[src/rtl/issue_ctrl_if.sv]
// Opcode package and the issue/write-back bundle between the
// instruction source, issue_ctrl and the datapath.
package issue_pkg;
  localparam logic [3:0] OP_ADD = 4'd0;
  localparam logic [3:0] OP_SUB = 4'd1;
  localparam logic [3:0] OP_AND = 4'd2;
  localparam logic [3:0] OP_OR  = 4'd3;
  localparam logic [3:0] OP_XOR = 4'd4;
  localparam logic [3:0] OP_LW  = 4'd5;
  localparam logic [3:0] OP_SW  = 4'd6;
  localparam logic [3:0] OP_BEQ = 4'd7;
  localparam logic [3:0] OP_BGT = 4'd8;
  localparam logic [3:0] OP_BGE = 4'd9;
  localparam logic [3:0] OP_MUL = 4'd10;
  localparam logic [3:0] OP_DIV = 4'd11;
endpackage

interface issue_ctrl_if;
  logic [31:0] instr_i;
  logic        instr_valid_i;
  logic        instr_ready_o;
  logic        iss_valid_o;
  logic [3:0]  iss_opcode_o;
  logic [4:0]  iss_ra_o;
  logic [4:0]  iss_rb_o;
  logic [4:0]  iss_rd_o;
  logic [12:0] iss_off_o;
  logic        mdu_start_o;
  logic        mdu_op_o;
  logic        wb_en_o;
  logic        wb_sel_o;
  logic [4:0]  wb_rd_o;
  logic        busy_o;

  modport master (
    output instr_i, instr_valid_i,
    input  instr_ready_o, iss_valid_o, iss_opcode_o,
    input  iss_ra_o, iss_rb_o, iss_rd_o, iss_off_o,
    input  mdu_start_o, mdu_op_o,
    input  wb_en_o, wb_sel_o, wb_rd_o, busy_o
  );

  modport slave (
    input  instr_i, instr_valid_i,
    output instr_ready_o, iss_valid_o, iss_opcode_o,
    output iss_ra_o, iss_rb_o, iss_rd_o, iss_off_o,
    output mdu_start_o, mdu_op_o,
    output wb_en_o, wb_sel_o, wb_rd_o, busy_o
  );
endinterface

[src/rtl/issue_ctrl.sv]
// In-order single-issue controller with a background multi-cycle
// MUL/DIV unit sharing the single register-file write port.
module issue_ctrl
  import issue_pkg::*;
#(
  parameter int MUL_LAT = 3,
  parameter int DIV_LAT = 8
) (
  input  logic        clk_i,
  input  logic        rst_i,
  issue_ctrl_if.slave bus
);
  localparam int MAX_LAT =
    (MUL_LAT > DIV_LAT) ? MUL_LAT : DIV_LAT;
  localparam int CW = $clog2(MAX_LAT + 1);

  typedef enum logic [1:0] {
    M_IDLE, M_RUN, M_WB
  } mstate_t;

  mstate_t       state;
  logic [CW-1:0] cnt;
  logic [4:0]    prd;

  logic [3:0] op;
  logic [4:0] ra, rb, rd, wdst;
  logic       is_alu, is_lw, is_mdu;
  logic       busy, hazard, port_clash, ready, acc;

  assign op = bus.instr_i[3:0];
  assign rd = bus.instr_i[8:4];
  assign rb = bus.instr_i[13:9];
  assign ra = bus.instr_i[18:14];

  always_comb begin
    is_alu = 1'b0;
    is_lw  = 1'b0;
    is_mdu = 1'b0;
    unique case (1'b1)
      (op inside {OP_ADD, OP_SUB, OP_AND, OP_OR, OP_XOR}):
        is_alu = 1'b1;
      (op == OP_LW):
        is_lw = 1'b1;
      (op == OP_MUL || op == OP_DIV):
        is_mdu = 1'b1;
      default: ;
    endcase
  end

  assign wdst = is_lw ? rb : rd;
  assign busy = (state == M_RUN);

  // Conservative: any field matching the pending rd stalls.
  assign hazard = busy && (prd != '0) &&
                  (ra == prd || rb == prd || rd == prd);
  assign port_clash = busy && (cnt == '0) &&
                      (is_alu || is_lw);

  assign ready = !rst_i && !(busy && is_mdu) &&
                 !hazard && !port_clash;
  assign acc   = bus.instr_valid_i && ready;

  assign bus.instr_ready_o = ready;
  assign bus.busy_o        = busy;

  always_ff @(posedge clk_i or posedge rst_i) begin
    if (rst_i) begin
      state            <= M_IDLE;
      cnt              <= '0;
      prd              <= '0;
      bus.iss_valid_o  <= 1'b0;
      bus.iss_opcode_o <= '0;
      bus.iss_ra_o     <= '0;
      bus.iss_rb_o     <= '0;
      bus.iss_rd_o     <= '0;
      bus.iss_off_o    <= '0;
      bus.mdu_start_o  <= 1'b0;
      bus.mdu_op_o     <= 1'b0;
      bus.wb_en_o      <= 1'b0;
      bus.wb_sel_o     <= 1'b0;
      bus.wb_rd_o      <= '0;
    end else begin
      bus.iss_valid_o <= acc;
      bus.mdu_start_o <= 1'b0;
      bus.wb_en_o     <= acc && (is_alu || is_lw) &&
                         (wdst != '0);
      bus.wb_sel_o    <= 1'b0;
      bus.wb_rd_o     <= (acc && (is_alu || is_lw)) ?
                         wdst : '0;
      if (acc) begin
        bus.iss_opcode_o <= op;
        bus.iss_ra_o     <= ra;
        bus.iss_rb_o     <= rb;
        bus.iss_rd_o     <= rd;
        bus.iss_off_o    <= bus.instr_i[31:19];
      end
      unique case (state)
        M_IDLE, M_WB: begin
          state <= M_IDLE;
          if (acc && is_mdu) begin
            state           <= M_RUN;
            cnt             <= (op == OP_DIV) ?
                               CW'(DIV_LAT - 1) :
                               CW'(MUL_LAT - 1);
            prd             <= rd;
            bus.mdu_op_o    <= (op == OP_DIV);
            bus.mdu_start_o <= 1'b1;
          end
        end
        M_RUN: begin
          // Writers are stalled here, so the MDU owns the port.
          if (cnt == '0) begin
            state        <= M_WB;
            bus.wb_en_o  <= (prd != '0);
            bus.wb_sel_o <= 1'b1;
            bus.wb_rd_o  <= prd;
          end else begin
            cnt <= cnt - 1'b1;
          end
        end
        default: state <= M_IDLE;
      endcase
    end
  end
endmodule
[src/flat_wrapper.sv]
// flat-port wrapper written by rule: the top's interface ports become plain ports
module issue_ctrl_flat import issue_pkg::*;
#(
  parameter int MUL_LAT = 3,
  parameter int DIV_LAT = 8
)
  (clk_i, rst_i, bus_instr_i, bus_instr_valid_i, bus_instr_ready_o, bus_iss_valid_o, bus_iss_opcode_o, bus_iss_ra_o, bus_iss_rb_o, bus_iss_rd_o, bus_iss_off_o, bus_mdu_start_o, bus_mdu_op_o, bus_wb_en_o, bus_wb_sel_o, bus_wb_rd_o, bus_busy_o);
  issue_ctrl_if bus_i ();
  input  logic clk_i;
  input  logic rst_i;
  input wire logic [$bits(bus_i.instr_i)-1:0] bus_instr_i;
  input wire logic [$bits(bus_i.instr_valid_i)-1:0] bus_instr_valid_i;
  output wire logic [$bits(bus_i.instr_ready_o)-1:0] bus_instr_ready_o;
  output wire logic [$bits(bus_i.iss_valid_o)-1:0] bus_iss_valid_o;
  output wire logic [$bits(bus_i.iss_opcode_o)-1:0] bus_iss_opcode_o;
  output wire logic [$bits(bus_i.iss_ra_o)-1:0] bus_iss_ra_o;
  output wire logic [$bits(bus_i.iss_rb_o)-1:0] bus_iss_rb_o;
  output wire logic [$bits(bus_i.iss_rd_o)-1:0] bus_iss_rd_o;
  output wire logic [$bits(bus_i.iss_off_o)-1:0] bus_iss_off_o;
  output wire logic [$bits(bus_i.mdu_start_o)-1:0] bus_mdu_start_o;
  output wire logic [$bits(bus_i.mdu_op_o)-1:0] bus_mdu_op_o;
  output wire logic [$bits(bus_i.wb_en_o)-1:0] bus_wb_en_o;
  output wire logic [$bits(bus_i.wb_sel_o)-1:0] bus_wb_sel_o;
  output wire logic [$bits(bus_i.wb_rd_o)-1:0] bus_wb_rd_o;
  output wire logic [$bits(bus_i.busy_o)-1:0] bus_busy_o;
  assign bus_i.instr_i = bus_instr_i;
  assign bus_i.instr_valid_i = bus_instr_valid_i;
  assign bus_instr_ready_o = bus_i.instr_ready_o;
  assign bus_iss_valid_o = bus_i.iss_valid_o;
  assign bus_iss_opcode_o = bus_i.iss_opcode_o;
  assign bus_iss_ra_o = bus_i.iss_ra_o;
  assign bus_iss_rb_o = bus_i.iss_rb_o;
  assign bus_iss_rd_o = bus_i.iss_rd_o;
  assign bus_iss_off_o = bus_i.iss_off_o;
  assign bus_mdu_start_o = bus_i.mdu_start_o;
  assign bus_mdu_op_o = bus_i.mdu_op_o;
  assign bus_wb_en_o = bus_i.wb_en_o;
  assign bus_wb_sel_o = bus_i.wb_sel_o;
  assign bus_wb_rd_o = bus_i.wb_rd_o;
  assign bus_busy_o = bus_i.busy_o;
  issue_ctrl #(.MUL_LAT(MUL_LAT), .DIV_LAT(DIV_LAT)) u_core (.clk_i(clk_i), .rst_i(rst_i), .bus(bus_i));
endmodule
[config.mk]
export PLATFORM = asap7
export DESIGN_NAME = issue_ctrl_flat
export DESIGN_NICKNAME = d
export VERILOG_FILES = /design/src/rtl/issue_ctrl_if.sv /design/src/rtl/issue_ctrl.sv /design/src/flat_wrapper.sv
export SDC_FILE = /design/constraint.sdc
export NUM_CORES = 1
export LEC_CHECK = 0
export BUFFER_PORTS_ARGS = -buffer_cell BUFx4_ASAP7_75t_R
export CORE_ASPECT_RATIO = 0.6
export CORE_MARGIN = 1
export CORE_UTILIZATION = 52
export CORNER = BC
export CTS_BUF_LIST = BUFx4_ASAP7_75t_R BUFx8_ASAP7_75t_R BUFx16f_ASAP7_75t_R
export CTS_CLUSTER_DIAMETER = 15
export DETAILED_ROUTE_END_ITERATION = 12
export HOLD_SLACK_MARGIN = 3.0
export PLACE_DENSITY_LB_ADDON = 0.05
export SYNTH_ARGS = -nofsm -noshare
export SYNTH_HDL_FRONTEND = slang
export SYNTH_SLANG_ARGS = --single-unit
[constraint.sdc]
# times in ps, capacitances in fF
create_clock -name clk_i -period 540 [get_ports clk_i]
set_input_delay 135 -clock clk_i [delete_from_list [all_inputs] [get_ports clk_i]]
set_output_delay 135 -clock clk_i [all_outputs]
set_load 3 [all_outputs]
Yosys cells after proc, flatten, opt, wreduce, memory -nomap -nowiden
Index checks and enable logic that the tools add are counted.

Register bits after elaboration: 53. Bits of input ports: 35. Logic and storage cells: 80.

Add/subtract/negate cells: 1. Equal/unequal tests: 15. Muxes and demuxes: 20. Reduce and logical (&&, ||, !) cells: 30.

Operator list (number): $mux 5 (4); $eq 5x5->1 (3); $reduce_bool 5->1 (3); $logic_and 1x1->1 (12); $mux 1 (10); $eq 4x2->1 const B (2); $eq 4x3->1 const B (2); $eq 4x4->1 const B (2); $logic_not 4->1 (2); $mux 4 (2); $pmux 4 s2 (1); $eq 4x1->1 const B (1); $logic_not 1->1 (4); $logic_or 1x1->1 (4); $ne 2x2->1 const B (2); $pmux 2 s2 (1); $sub 4x1->4 const B (1); $mux 3 (1); $reduce_and 3->1 (1); $eq 2x1->1 const B (1); $eq 2x2->1 const B (1); $logic_not 2->1 (1); $mux 2 (1); $ne 2x1->1 const B (1); other kinds (3) (3).

Longest topological paths before layout
Gate-level depths: netlist (run 1).

Word-level depth: 13. Depth in mapped cells: 9.

Worst setup path after synthesis (run 1)
OpenSTA, ideal clock, no wires.

Path type: input to output. From: input port bus_instr_i[2]. To: output port bus_instr_ready_o. Arrival: 259.6 ps. Required time: 405.0 ps. Path slack: 145.4 ps. Stages: 7. Path buffers: 3. Path through: BUFx6f -> AOI21x1 -> AO32x1 -> AO221x1 -> BUFx3 -> BUFx3 -> NOR2x1.

Word-level cells in the longest chain between the ends: 8.

RTL lines: from (decl) (RTL line flat_wrapper.sv:11) `input wire logic [$bits(bus_i.instr_i)-1:0] bus_instr_i;`; branches (longest 7 deep; another with $reduce_bool 5->1); $logic_and 1x1->1 (*) (RTL line issue_ctrl.sv:60) `!hazard && !port_clash;`; to (decl) (RTL line flat_wrapper.sv:13) `output wire logic [$bits(bus_i.instr_ready_o)-1:0] bus_instr_ready_o;`.

Every way passes the cells marked *.

Final worst setup path (run 1)
From: input port bus_instr_i[14]. To: output port bus_instr_ready_o.

Word-level cells in the longest chain between the ends: 7.

RTL lines: $eq 5x5->1 (RTL line issue_ctrl.sv:55) `(ra == prd || rb == prd || rd == prd);`; $logic_or 1x1->1 (2 in series) (RTL line issue_ctrl.sv:55); $logic_and 1x1->1 (RTL line issue_ctrl.sv:54) `assign hazard = busy && (prd != '0) &&`; $logic_not 1->1 (RTL line issue_ctrl.sv:60); $logic_and 1x1->1 (RTL line issue_ctrl.sv:59) `assign ready = !rst_i && !(busy && is_mdu) &&`; $logic_and 1x1->1 (RTL line issue_ctrl.sv:60).

No other way between the ends.

==> flow_metrics.env, run 1 <==
export IMPL_tightest_slew_ps=155
export IMPL_clockBufferDepth=2
export IMPL_grt_pass1_wl_um=1380
export IMPL_total_power_uw=525
export IMPL_relSlewSlack_pct=51.4
export IMPL_path_max_fanout=34
export IMPL_fin_crit_sh_pct=81.8
export IMPL_ys_types=31
export IMPL_maxSlewViolCount=0
export IMPL_rrSetupSlack_ps=228
export IMPL_wl_um=884
export IMPL_die_x_um=13.4
export IMPL_grt_pass1_vias=2721
export IMPL_cts_setup_buffers=0
export IMPL_power_density_mw_per_mm2=10300
export IMPL_finalCriticalPeriod_ps=442
export IMPL_holdWs_ps=40.1
export IMPL_rsz0062_at_grt="false"
export IMPL_cts_made_buffers=5
export IMPL_wl_m4_um=127
export IMPL_rr_endpoint="u_core.bus.wb_rd_o[0]"
export IMPL_startpoint="bus_instr_i[14]"
export IMPL_cts_hold_buffers=0
export IMPL_fin_area_um2=51.1
export IMPL_nFillCells=384
export IMPL_clkPwrFrac_pct=13.3
export IMPL_htreeDepth=2
export IMPL_hold_depth=1
export IMPL_internal_power_uw=338
export IMPL_dp_hpwl_um=660
export IMPL_vias=3081
export IMPL_pwr_share_seq_pct=40.3
export IMPL_drc=0
export IMPL_timing_worst_setup_path_type="in2out"
export IMPL_postPlaceCellArea_um2=50.5
export IMPL_path_clk_slew_ps=22
export IMPL_skew_ps=3.71
export IMPL_hold_viol_final=0
export IMPL_antenna_left=0
export IMPL_gr_total_overflow=0
export IMPL_crit_path_end="bus_instr_ready_o"
export IMPL_rows=24
export IMPL_numPortBuffers=78
export IMPL_final_layout_size_suffix_gt1_share_pct=39.4
export IMPL_tns_ps=0
export IMPL_slowest_stage="OA21x2"
export IMPL_synth_top_area_share_pct=49.7
export IMPL_min_delay_start="u_core.cnt[3]"
export IMPL_grt_util_all_layers_pct=9.24
export IMPL_pwr_share_comb_pct=46.4
export IMPL_power_switching_uw=187
export IMPL_route_m3_wl_um=378
export IMPL_end_kind="output port"
export IMPL_diodes=0
export IMPL_status="finished, final reports clean"
export IMPL_netlist_instances=269
export IMPL_synth_area_um2=40.4
export IMPL_worstPathCellList="BUFx4, XOR2x2, AND5x1, OA21x2, NOR2x1, BUFx4"
export IMPL_worst_setup_path_start_kind="input pin"
export IMPL_cts_resized_gates=0
export IMPL_synth_seq_area_share_pct=49.7
export IMPL_r2r_start="u_core.prd[0]"
export IMPL_max_stage_delay_ps=53
export IMPL_root_buffer="BUFx4"
export IMPL_wl_m2_um=344
export IMPL_die_area_um2=118
export IMPL_core_area_um2=73.5
export IMPL_start_util_pct=55.0
export IMPL_ir_worst_vdd_mv=2.05
export IMPL_nNetsFinal=426
export IMPL_final_common_cell="BUFx4"
export IMPL_ys_ff_latch=53
export IMPL_io_pins=79
export IMPL_setup_viol=0
export IMPL_hp_class="reg2reg"
export IMPL_cpMostUsedCell="BUFx4"
export IMPL_reg2regPathDepth=5
export IMPL_yosysTopAreaCell="DFFASRHQNx1"
export IMPL_wire_per_inst_um=2.01
export IMPL_fmax_ghz=2.26
export IMPL_grt_max_degree=40
export IMPL_swShare_pct=35.6
export IMPL_viasPerCell=7.02
export IMPL_cts_sinks=53
export IMPL_cp_arrival_ps=307
export IMPL_leakage_nw=26.1
export IMPL_synth_warnings=1
export IMPL_drt_pass1_iterations=3
export IMPL_clock_latency_ps=44
export IMPL_maxCapViolations=0
export IMPL_drt_iter0_drc=62
export IMPL_tritoncts="built"
export IMPL_crit_required_ps=405
export IMPL_area_growth_pct=26.6
export IMPL_die_y_um=8.83
export IMPL_gp_congestion=0.564
export IMPL_layout_common_cells="BUFx4 (83), INVx1 (57), DFFASRHQNx1 (53), TIEHIx1 (53), OA21x2 (40)"
export IMPL_synth_top_cells_by_area="DFFASRHQNx1 (50%), OA21x2 (10%), OR4x1 (8.3%), INVx1 (6.2%), XOR2x2 (4.8%)"
export IMPL_avgSynthCellArea_um2=0.150
[through the flow]
| stage | instances | setup slack (ps) | utilization, % |
|---|---|---|---|
| after floorplan | 321 | 145 | - |
| after CTS | 439 | 102 | 69.6 |
| after global placement | 432 | 103 | 68.7 |
| final | 439 | 98.0 | 69.6 |
| after detailed placement | 432 | 102 | 68.7 |
| after global routing | 439 | 94.8 | 69.6 |
[power groups by stage]
stage / clock [mW] / sequential, mW / combinational, mW
finish: 0.0696 / 0.211 / 0.244
CTS: 0.0706 / 0.211 / 0.244
global route: 0.0751 / 0.213 / 0.253
detailed placement: 0 / 0.215 / 0.243
global placement: 0 / 0.215 / 0.242
floorplan: 0 / 0.209 / 0.185
[routing by layer]
metal / vias to the layer above / share of wire (%) / track usage, %
M1: 1097 / - / -
M2: 1652 / 39 / 23.1
M3: 286 / 43 / 16.0
M4: 46 / 14 / 3.82
M5: 0 / 3.7 / 2.70
M6: 0 / 0 / 0
M7: - / 0 / 0
[worst min path at each step]
| stage | slack, ps | to |
|---|---|---|
| final | 40 | u_core.cnt[3] |
| after global routing | 42 | u_core.cnt[3] |
| after CTS | 40 | u_core.cnt[3] |
| after detailed placement | 40 | u_core.cnt[3] |
| after global placement | 40 | u_core.cnt[3] |
| after floorplan | 38 | u_core.cnt[3] |
[critical path: cells and delay by family]
| kind | cells | cell delay [ps] |
|---|---|---|
| and+or+nand+nor | 2 | 48 |
| AOI/OAI and AO/OA | 1 | 53 |
| xor gates and xnor gates | 1 | 24 |
| buffers and inverters | 2 | 41 |
[registers in the layout, indices dropped and copies added (netlist names), 2 cells and up]
register,cells
u_core.bus.iss_off_o,13
u_core.bus.iss_ra_o,5
u_core.bus.iss_rb_o,5
u_core.bus.iss_rd_o,5
u_core.bus.wb_rd_o,5
u_core.prd,5
u_core.bus.iss_opcode_o,4
u_core.cnt,4
u_core.state,2
[cells in the mapped netlist]
master and instances:
AND2x2 4, AND3x4 1, AND4x1 1, AND5x1 7
AND5x2 1, AO21x1 6, AO221x1 1, AO32x1 7
AOI211x1 2, AOI21x1 3, AOI22x1 1, BUFx12f 1
BUFx2 10, BUFx3 4, BUFx6f 3, DFFASRHQNx1 53
INVx1 57, INVx2 1, NAND2x1 3, NOR2x1 2
NOR3x2 1, OA211x2 1, OA21x2 40, OAI22x1 1
OR2x2 5, OR3x1 1, OR4x1 33, OR5x1 2
TIEHIx1 1, XOR2x1 4, XOR2x2 12
[final cells by class]
| type | instances | area (µm²) | area share [%] |
|---|---|---|---|
| Tap cell | 48 | 1.40 | 2.74 |
| Timing Repair Buffer | 81 | 8.22 | 16.1 |
| Clock inverter | 2 | 0.131 | 0.257 |
| Sequential cell | 53 | 20.1 | 39.3 |
| Clock buffer | 5 | 0.510 | 0.998 |
| Tie cell | 53 | 2.32 | 4.53 |
| Inverter | 58 | 2.55 | 4.99 |
| Multi-Input combinational cell | 139 | 15.9 | 31.1 |
[kinds of logic (layout without fill, tap and decap cells)]
kind of cell,after synthesis,count (layout),share of synthesized area (%)
buffers and inverters,76,146,10.7
AOI/OAI and AO/OA,62,62,16.5
other,1,53,0.108
and+or+nand+nor,61,61,16.4
DFF,53,53,49.7
xor gates and xnor gates,16,16,6.50
Power figures use the tool's default switching activity.
==> run 2: changes to the inputs <==
==> constraint.sdc (replaced) <==
# times in ps, capacitances in fF
create_clock -name clk_i -period 440 [get_ports clk_i]
set_input_delay 110 -clock clk_i [delete_from_list [all_inputs] [get_ports clk_i]]
set_output_delay 110 -clock clk_i [all_outputs]
set_load 3 [all_outputs]
==> flow_metrics.env, run 2 (synthesized netlist as in run 1, its figures left out) <==
export IMPL_die_x_um=13.4
export IMPL_tritoncts="built"
export IMPL_viasPerCell=6.91
export IMPL_skew_ps=2.73
export IMPL_clkPwrFrac_pct=14.7
export IMPL_worst_setup_path_start_kind="input pin"
export IMPL_start_util_pct=55.0
export IMPL_route_m3_wl_um=366
export IMPL_holdWs_ps=40.6
export IMPL_fin_crit_sh_pct=77.5
export IMPL_crit_required_ps=330
export IMPL_path_clk_slew_ps=19
export IMPL_rows=24
export IMPL_ir_worst_vdd_mv=2.44
export IMPL_clock_latency_ps=43
export IMPL_total_power_uw=655
export IMPL_status="finished, final reports clean"
export IMPL_drt_pass1_iterations=3
export IMPL_largest_register_ffs=13
export IMPL_grt_pass1_wl_um=1350
export IMPL_io_pins=79
export IMPL_finalCriticalPeriod_ps=341
export IMPL_nFillCells=409
export IMPL_fmax_ghz=2.93
export IMPL_nNetsFinal=427
export IMPL_dp_hpwl_um=652
export IMPL_tightest_slew_ps=159
export IMPL_internal_power_uw=428
export IMPL_hold_viol_final=0
export IMPL_maxSlewViolCount=0
export IMPL_hp_class="reg2reg"
export IMPL_pwr_share_comb_pct=45.7
export IMPL_core_area_um2=73.5
export IMPL_timing_worst_setup_path_type="in2out"
export IMPL_area_growth_pct=27.2
export IMPL_htreeDepth=2
export IMPL_wl_m2_um=344
export IMPL_swShare_pct=34.6
export IMPL_grt_pass1_vias=2726
export IMPL_tns_ps=0
export IMPL_r2r_start="u_core.prd[2]"
export IMPL_wire_per_inst_um=1.98
export IMPL_root_buffer="BUFx4"
export IMPL_end_kind="output port"
export IMPL_antenna_left=0
export IMPL_gp_congestion=0.553
export IMPL_maxCapViolations=0
export IMPL_drc=0
export IMPL_wl_um=873
export IMPL_vias=3039
export IMPL_cts_setup_buffers=0
export IMPL_path_max_fanout=7
export IMPL_drt_iter0_drc=78
export IMPL_startpoint="bus_instr_i[1]"
export IMPL_cts_sinks=53
export IMPL_min_delay_start="u_core.cnt[3]"
export IMPL_leakage_nw=26.4
export IMPL_cts_made_buffers=5
export IMPL_pwr_share_seq_pct=39.6
export IMPL_cts_resized_gates=0
export IMPL_die_y_um=8.83
export IMPL_numPortBuffers=78
export IMPL_gr_total_overflow=0
export IMPL_rsz0062_at_grt="false"
export IMPL_power_switching_uw=227
export IMPL_final_common_cell="BUFx4"
export IMPL_top_register="u_core.bus.iss_off_o"
export IMPL_layout_common_cells="BUFx4 (84), INVx1 (57), DFFASRHQNx1 (53), TIEHIx1 (53), OA21x2 (40)"
export IMPL_power_density_mw_per_mm2=12800
export IMPL_setup_viol=0
export IMPL_die_area_um2=118
export IMPL_cp_arrival_ps=231
export IMPL_clockBufferDepth=2
export IMPL_diodes=0
export IMPL_final_layout_size_suffix_gt1_share_pct=39.5
export IMPL_relSlewSlack_pct=50.2
export IMPL_wl_m4_um=125
export IMPL_grt_util_all_layers_pct=9.14
export IMPL_grt_max_degree=40
export IMPL_cts_hold_buffers=0
[run 2: layout make-up]
class	count	area [µm²]	share of cell area, %
inverter	58	2.55	4.97
tie	53	2.32	4.51
multi-input combinational	139	15.9	31.0
timing repair buffer	82	8.31	16.2
tap	48	1.40	2.72
sequential	53	20.1	39.1
clock buffer	7	0.787	1.53
[run 2: critical path: stages]
cell and delay [ps]:
BUFx4 19, AOI21x1 18, AO32x1 27, AO221x1 26
NOR2x1 9, BUFx4 20
[run 2: path summary, 6_finish.rpt]
path,depth (start not counted),slack [ps],endpoint
worst max-delay path,6,99,bus_instr_ready_o
min in group asynchronous,2,109,u_core.bus.wb_rd_o[4]
max in group asynchronous,3,249,u_core.bus.iss_rb_o[1]
worst max register to register,6,150,u_core.bus.iss_rb_o[0]
worst min-delay path,1,41,u_core.cnt[3]
worst min register to register,1,41,u_core.cnt[3]
[run 2: through the flow]
| step | worst slack (ps) | util (%) | std cells | cell area (µm²) |
|---|---|---|---|---|
| 4_1_cts | 99.6 | 69.9 | 440 | 51.4 |
| 6_report | 99.1 | 69.9 | 440 | 51.4 |
| 5_1_grt | 94.7 | 69.9 | 440 | 51.4 |
| 3_5_place_dp | 97.1 | 68.8 | 433 | 50.6 |
| 2_1_floorplan | 95.4 | - | 321 | 42.7 |
| 3_3_place_gp | 98.9 | 68.8 | 433 | 50.6 |
[run 2: power groups by stage]
stage	Sequential [mW]	Combinational [mW]	Clock, mW
floorplan	0.257	0.227	0
global placement	0.264	0.297	0
detailed placement	0.265	0.299	0
CTS	0.260	0.300	0.0975
global route	0.262	0.310	0.102
finish	0.259	0.300	0.0960
[run 2: routing by layer]
metal / part of all wire (%) / track usage (%) / up-vias
M7: 0 / 0 / -
M6: 0 / 0 / 0
M5: 4.2 / 2.77 / 0
M4: 14 / 3.21 / 46
M3: 42 / 15.4 / 269
M2: 39 / 23.7 / 1624
M1: - / - / 1100
==> run 3: changes to the inputs <==
--- a/config.mk
+++ b/config.mk
@@ -5,6 +5,7 @@
 export SDC_FILE = /design/constraint.sdc
 export NUM_CORES = 1
 export LEC_CHECK = 0
+export ABC_AREA = 1
 export BUFFER_PORTS_ARGS = -buffer_cell BUFx4_ASAP7_75t_R
 export CORE_ASPECT_RATIO = 0.6
 export CORE_MARGIN = 1
==> constraint.sdc (replaced) <==
# times in ps, capacitances in fF
create_clock -name clk_i -period 350 [get_ports clk_i]
set_input_delay 87.5 -clock clk_i [delete_from_list [all_inputs] [get_ports clk_i]]
set_output_delay 87.5 -clock clk_i [all_outputs]
set_load 3 [all_outputs]
==> flow_metrics.env, run 3 <==
export IMPL_dp_hpwl_um=616
export IMPL_max_stage_delay_ps=54
export IMPL_total_power_uw=794
export IMPL_io_pins=79
export IMPL_finalCriticalPeriod_ps=318
export IMPL_grt_max_degree=32
export IMPL_finalNonFillerCells=474
export IMPL_core_area_um2=77.3
export IMPL_power_density_mw_per_mm2=15000
export IMPL_avgSynthCellArea_um2=0.138
export IMPL_synth_xor_area_share_pct=6.19
export IMPL_synth_seq_area_share_pct=48.5
export IMPL_synth_compound_gate_area_share_pct=14.1
export IMPL_viasPerCell=6.01
export IMPL_synth_comb_area_leader="simple AND/OR/NAND/NOR gates"
export IMPL_async_reset_ff_share_pct=100
export IMPL_die_y_um=8.91
export IMPL_slowest_stage="DFFASRHQNx1"
export IMPL_postLayoutCoreUtil_pct=68.3
export IMPL_ys_types=25
export IMPL_clockBufferDepth=2
export IMPL_holdWs_ps=47.6
export IMPL_tns_ps=0
export IMPL_cts_setup_buffers=0
export IMPL_setup_ws_ps=32.4
export IMPL_wire_per_inst_um=1.69
export IMPL_synthSimpleGateAreaFrac_pct=20.2
export IMPL_rsz0062_at_grt="false"
export IMPL_setup_viol=0
export IMPL_nNetsFinal=459
export IMPL_synth_top_area_share_pct=48.5
export IMPL_end_kind="output port"
export IMPL_tritoncts="built"
export IMPL_cts_made_buffers=5
export IMPL_timing_worst_setup_path_type="reg2out"
export IMPL_cts_resized_gates=0
export IMPL_final_common_cell="BUFx4"
export IMPL_top_register="u_core.bus.iss_off_o"
export IMPL_worst_setup_path_start_kind="flop"
export IMPL_fmax_ghz=3.15
export IMPL_fin_crit_sh_pct=90.7
export IMPL_grt_pass1_wl_um=1290
export IMPL_grt_util_all_layers_pct=8.61
export IMPL_fin_area_um2=52.8
export IMPL_regArea_um2=20.1
export IMPL_die_area_um2=121
export IMPL_multiInputGateArea_um2=16.8
export IMPL_path_max_fanout=8
export IMPL_drc=0
export IMPL_layout_common_cells="BUFx4 (84), INVx1 (66), DFFASRHQNx1 (53), TIEHIx1 (53), AO21x1 (42)"
export IMPL_synth_main_ff_cell="DFFASRHQNx1"
export IMPL_htreeDepth=2
export IMPL_postPlaceCellArea_um2=52.0
export IMPL_diodes=0
export IMPL_leakage_nw=25.7
export IMPL_cp_top_family="simple AND/OR/NAND/NOR gates"
export IMPL_maxSlewViolCount=0
export IMPL_clock_latency_ps=44
export IMPL_maxCapViolations=0
export IMPL_rows=25
export IMPL_numPortBuffers=78
export IMPL_skew_ps=2.72
export IMPL_root_buffer="BUFx4"
export IMPL_cts_hold_buffers=0
export IMPL_synth_warnings=1
export IMPL_start_util_pct=53.6
export IMPL_gr_total_overflow=0
export IMPL_worstPathCellList="NAND2x2, NOR2x1, AND3x1, AO21x2, AOI21x1, BUFx4"
export IMPL_wl_um=803
export IMPL_area_growth_pct=27.4
export IMPL_path_clk_slew_ps=21
export IMPL_nFillCells=422
export IMPL_grt_pass1_vias=2682
export IMPL_ys_ff_latch=53
export IMPL_crit_required_ps=263
export IMPL_yosysTopAreaCell="DFFASRHQNx1"
export IMPL_hold_viol_final=0
export IMPL_synth_area_um2=41.4
export IMPL_synth_top_cells_by_area="DFFASRHQNx1 (48%), AO21x1 (8.9%), NOR2x1 (7.2%), INVx1 (7.0%), AND3x1 (6.3%)"
export IMPL_tightest_slew_ps=145
export IMPL_status="finished, final reports clean"
export IMPL_synth_fa_ha_area_share_pct=0
export IMPL_drt_iter0_drc=61
export IMPL_drt_pass1_iterations=3
export IMPL_ir_worst_vdd_mv=2.92
export IMPL_yosysMostFrequentCell="INVx1"
export IMPL_pre_cts_ws_ps=47.5
export IMPL_gp_congestion=0.536
export IMPL_cts_sinks=53
export IMPL_vias=2851
export IMPL_hp_class="reg2reg"
export IMPL_final_layout_size_suffix_gt1_share_pct=26.9
export IMPL_critPathBufInv=1
export IMPL_die_x_um=13.5
export IMPL_netlist_instances=301
export IMPL_relSlewSlack_pct=54.7
export IMPL_cp_arrival_ps=230
export IMPL_largest_register_ffs=13
export IMPL_synthTopCellsByCount="INVx1 (66), DFFASRHQNx1 (53), AO21x1 (42), NOR2x1 (34), AND3x1 (30)"
export IMPL_dp_cells=467
export IMPL_antenna_left=0
[run 3: changes by cell type after synthesis, moves of 6 or more]
| cell | change |
|---|---|
| OA21x2 | -39 |
| AO21x1 | +36 |
| OR4x1 | -33 |
| NOR2x1 | +32 |
| AND3x1 | +30 |
| XNOR2x2 | +12 |
| INVx1 | +9 |
| OAI21x1 | +9 |
| XOR2x2 | -8 |
| AO32x1 | -7 |
| AND5x1 | -6 |
| NAND2x1 | +6 |
[run 3: kinds of logic (layout without fill, tap and decap cells)]
group                  after synthesis  count (layout)
AO/OA/AOI/OAI                       61              61
XOR/XNOR                            16              16
buffers and inverters               85             156
flip-flops                          53              53
other                                1              53
AND/OR/NAND/NOR                     85              85
[run 3: area by class of cell]
class | instances | share of cell area [%]
clock buffers | 7 | 1.49
tie cells | 53 | 4.39
well taps | 50 | 2.76
repair buffers | 81 | 15.8
inverters | 68 | 5.69
flip-flops and latches | 53 | 38.1
multi-input cells | 162 | 31.8
[run 3: report_power, final]
| group | internal, mW | switching, mW | total [mW] |
|---|---|---|---|
| combinational | 0.183 | 0.188 | 0.371 |
| sequential | 0.260 | 0.0395 | 0.300 |
| clock | 0.0541 | 0.0690 | 0.123 |
| total | 0.497 | 0.297 | 0.794 |
[run 3: worst min-delay path: stages (launching register included)]
cell and delay [ps]:
DFFASRHQNx1 39, INVx1 7, AO21x1 15
[run 3: path summary, 6_finish.rpt]
path	depth (start not counted)	endpoint	from	slack, ps
max in group asynchronous	3	u_core.bus.iss_off_o[5]	rst_i	200
worst min register to register	2	u_core.bus.iss_off_o[7]	u_core.bus.iss_off_o[7]	48
worst min-delay path	2	u_core.bus.iss_off_o[7]	u_core.bus.iss_off_o[7]	48
worst max-delay path	6	bus_instr_ready_o	u_core.cnt[0]	32
worst max register to register	9	u_core.prd[2]	u_core.cnt[0]	62
min in group asynchronous	2	u_core.cnt[3]	rst_i	80
[run 3: per-layer routing]
metal	global-route usage, %	up-vias	wire [µm]
M1	-	1108	-
M2	20.8	1514	325
M3	14.8	184	350
M4	4.20	45	94
M5	2.68	0	33
M6	0	0	0
M7	0	-	0
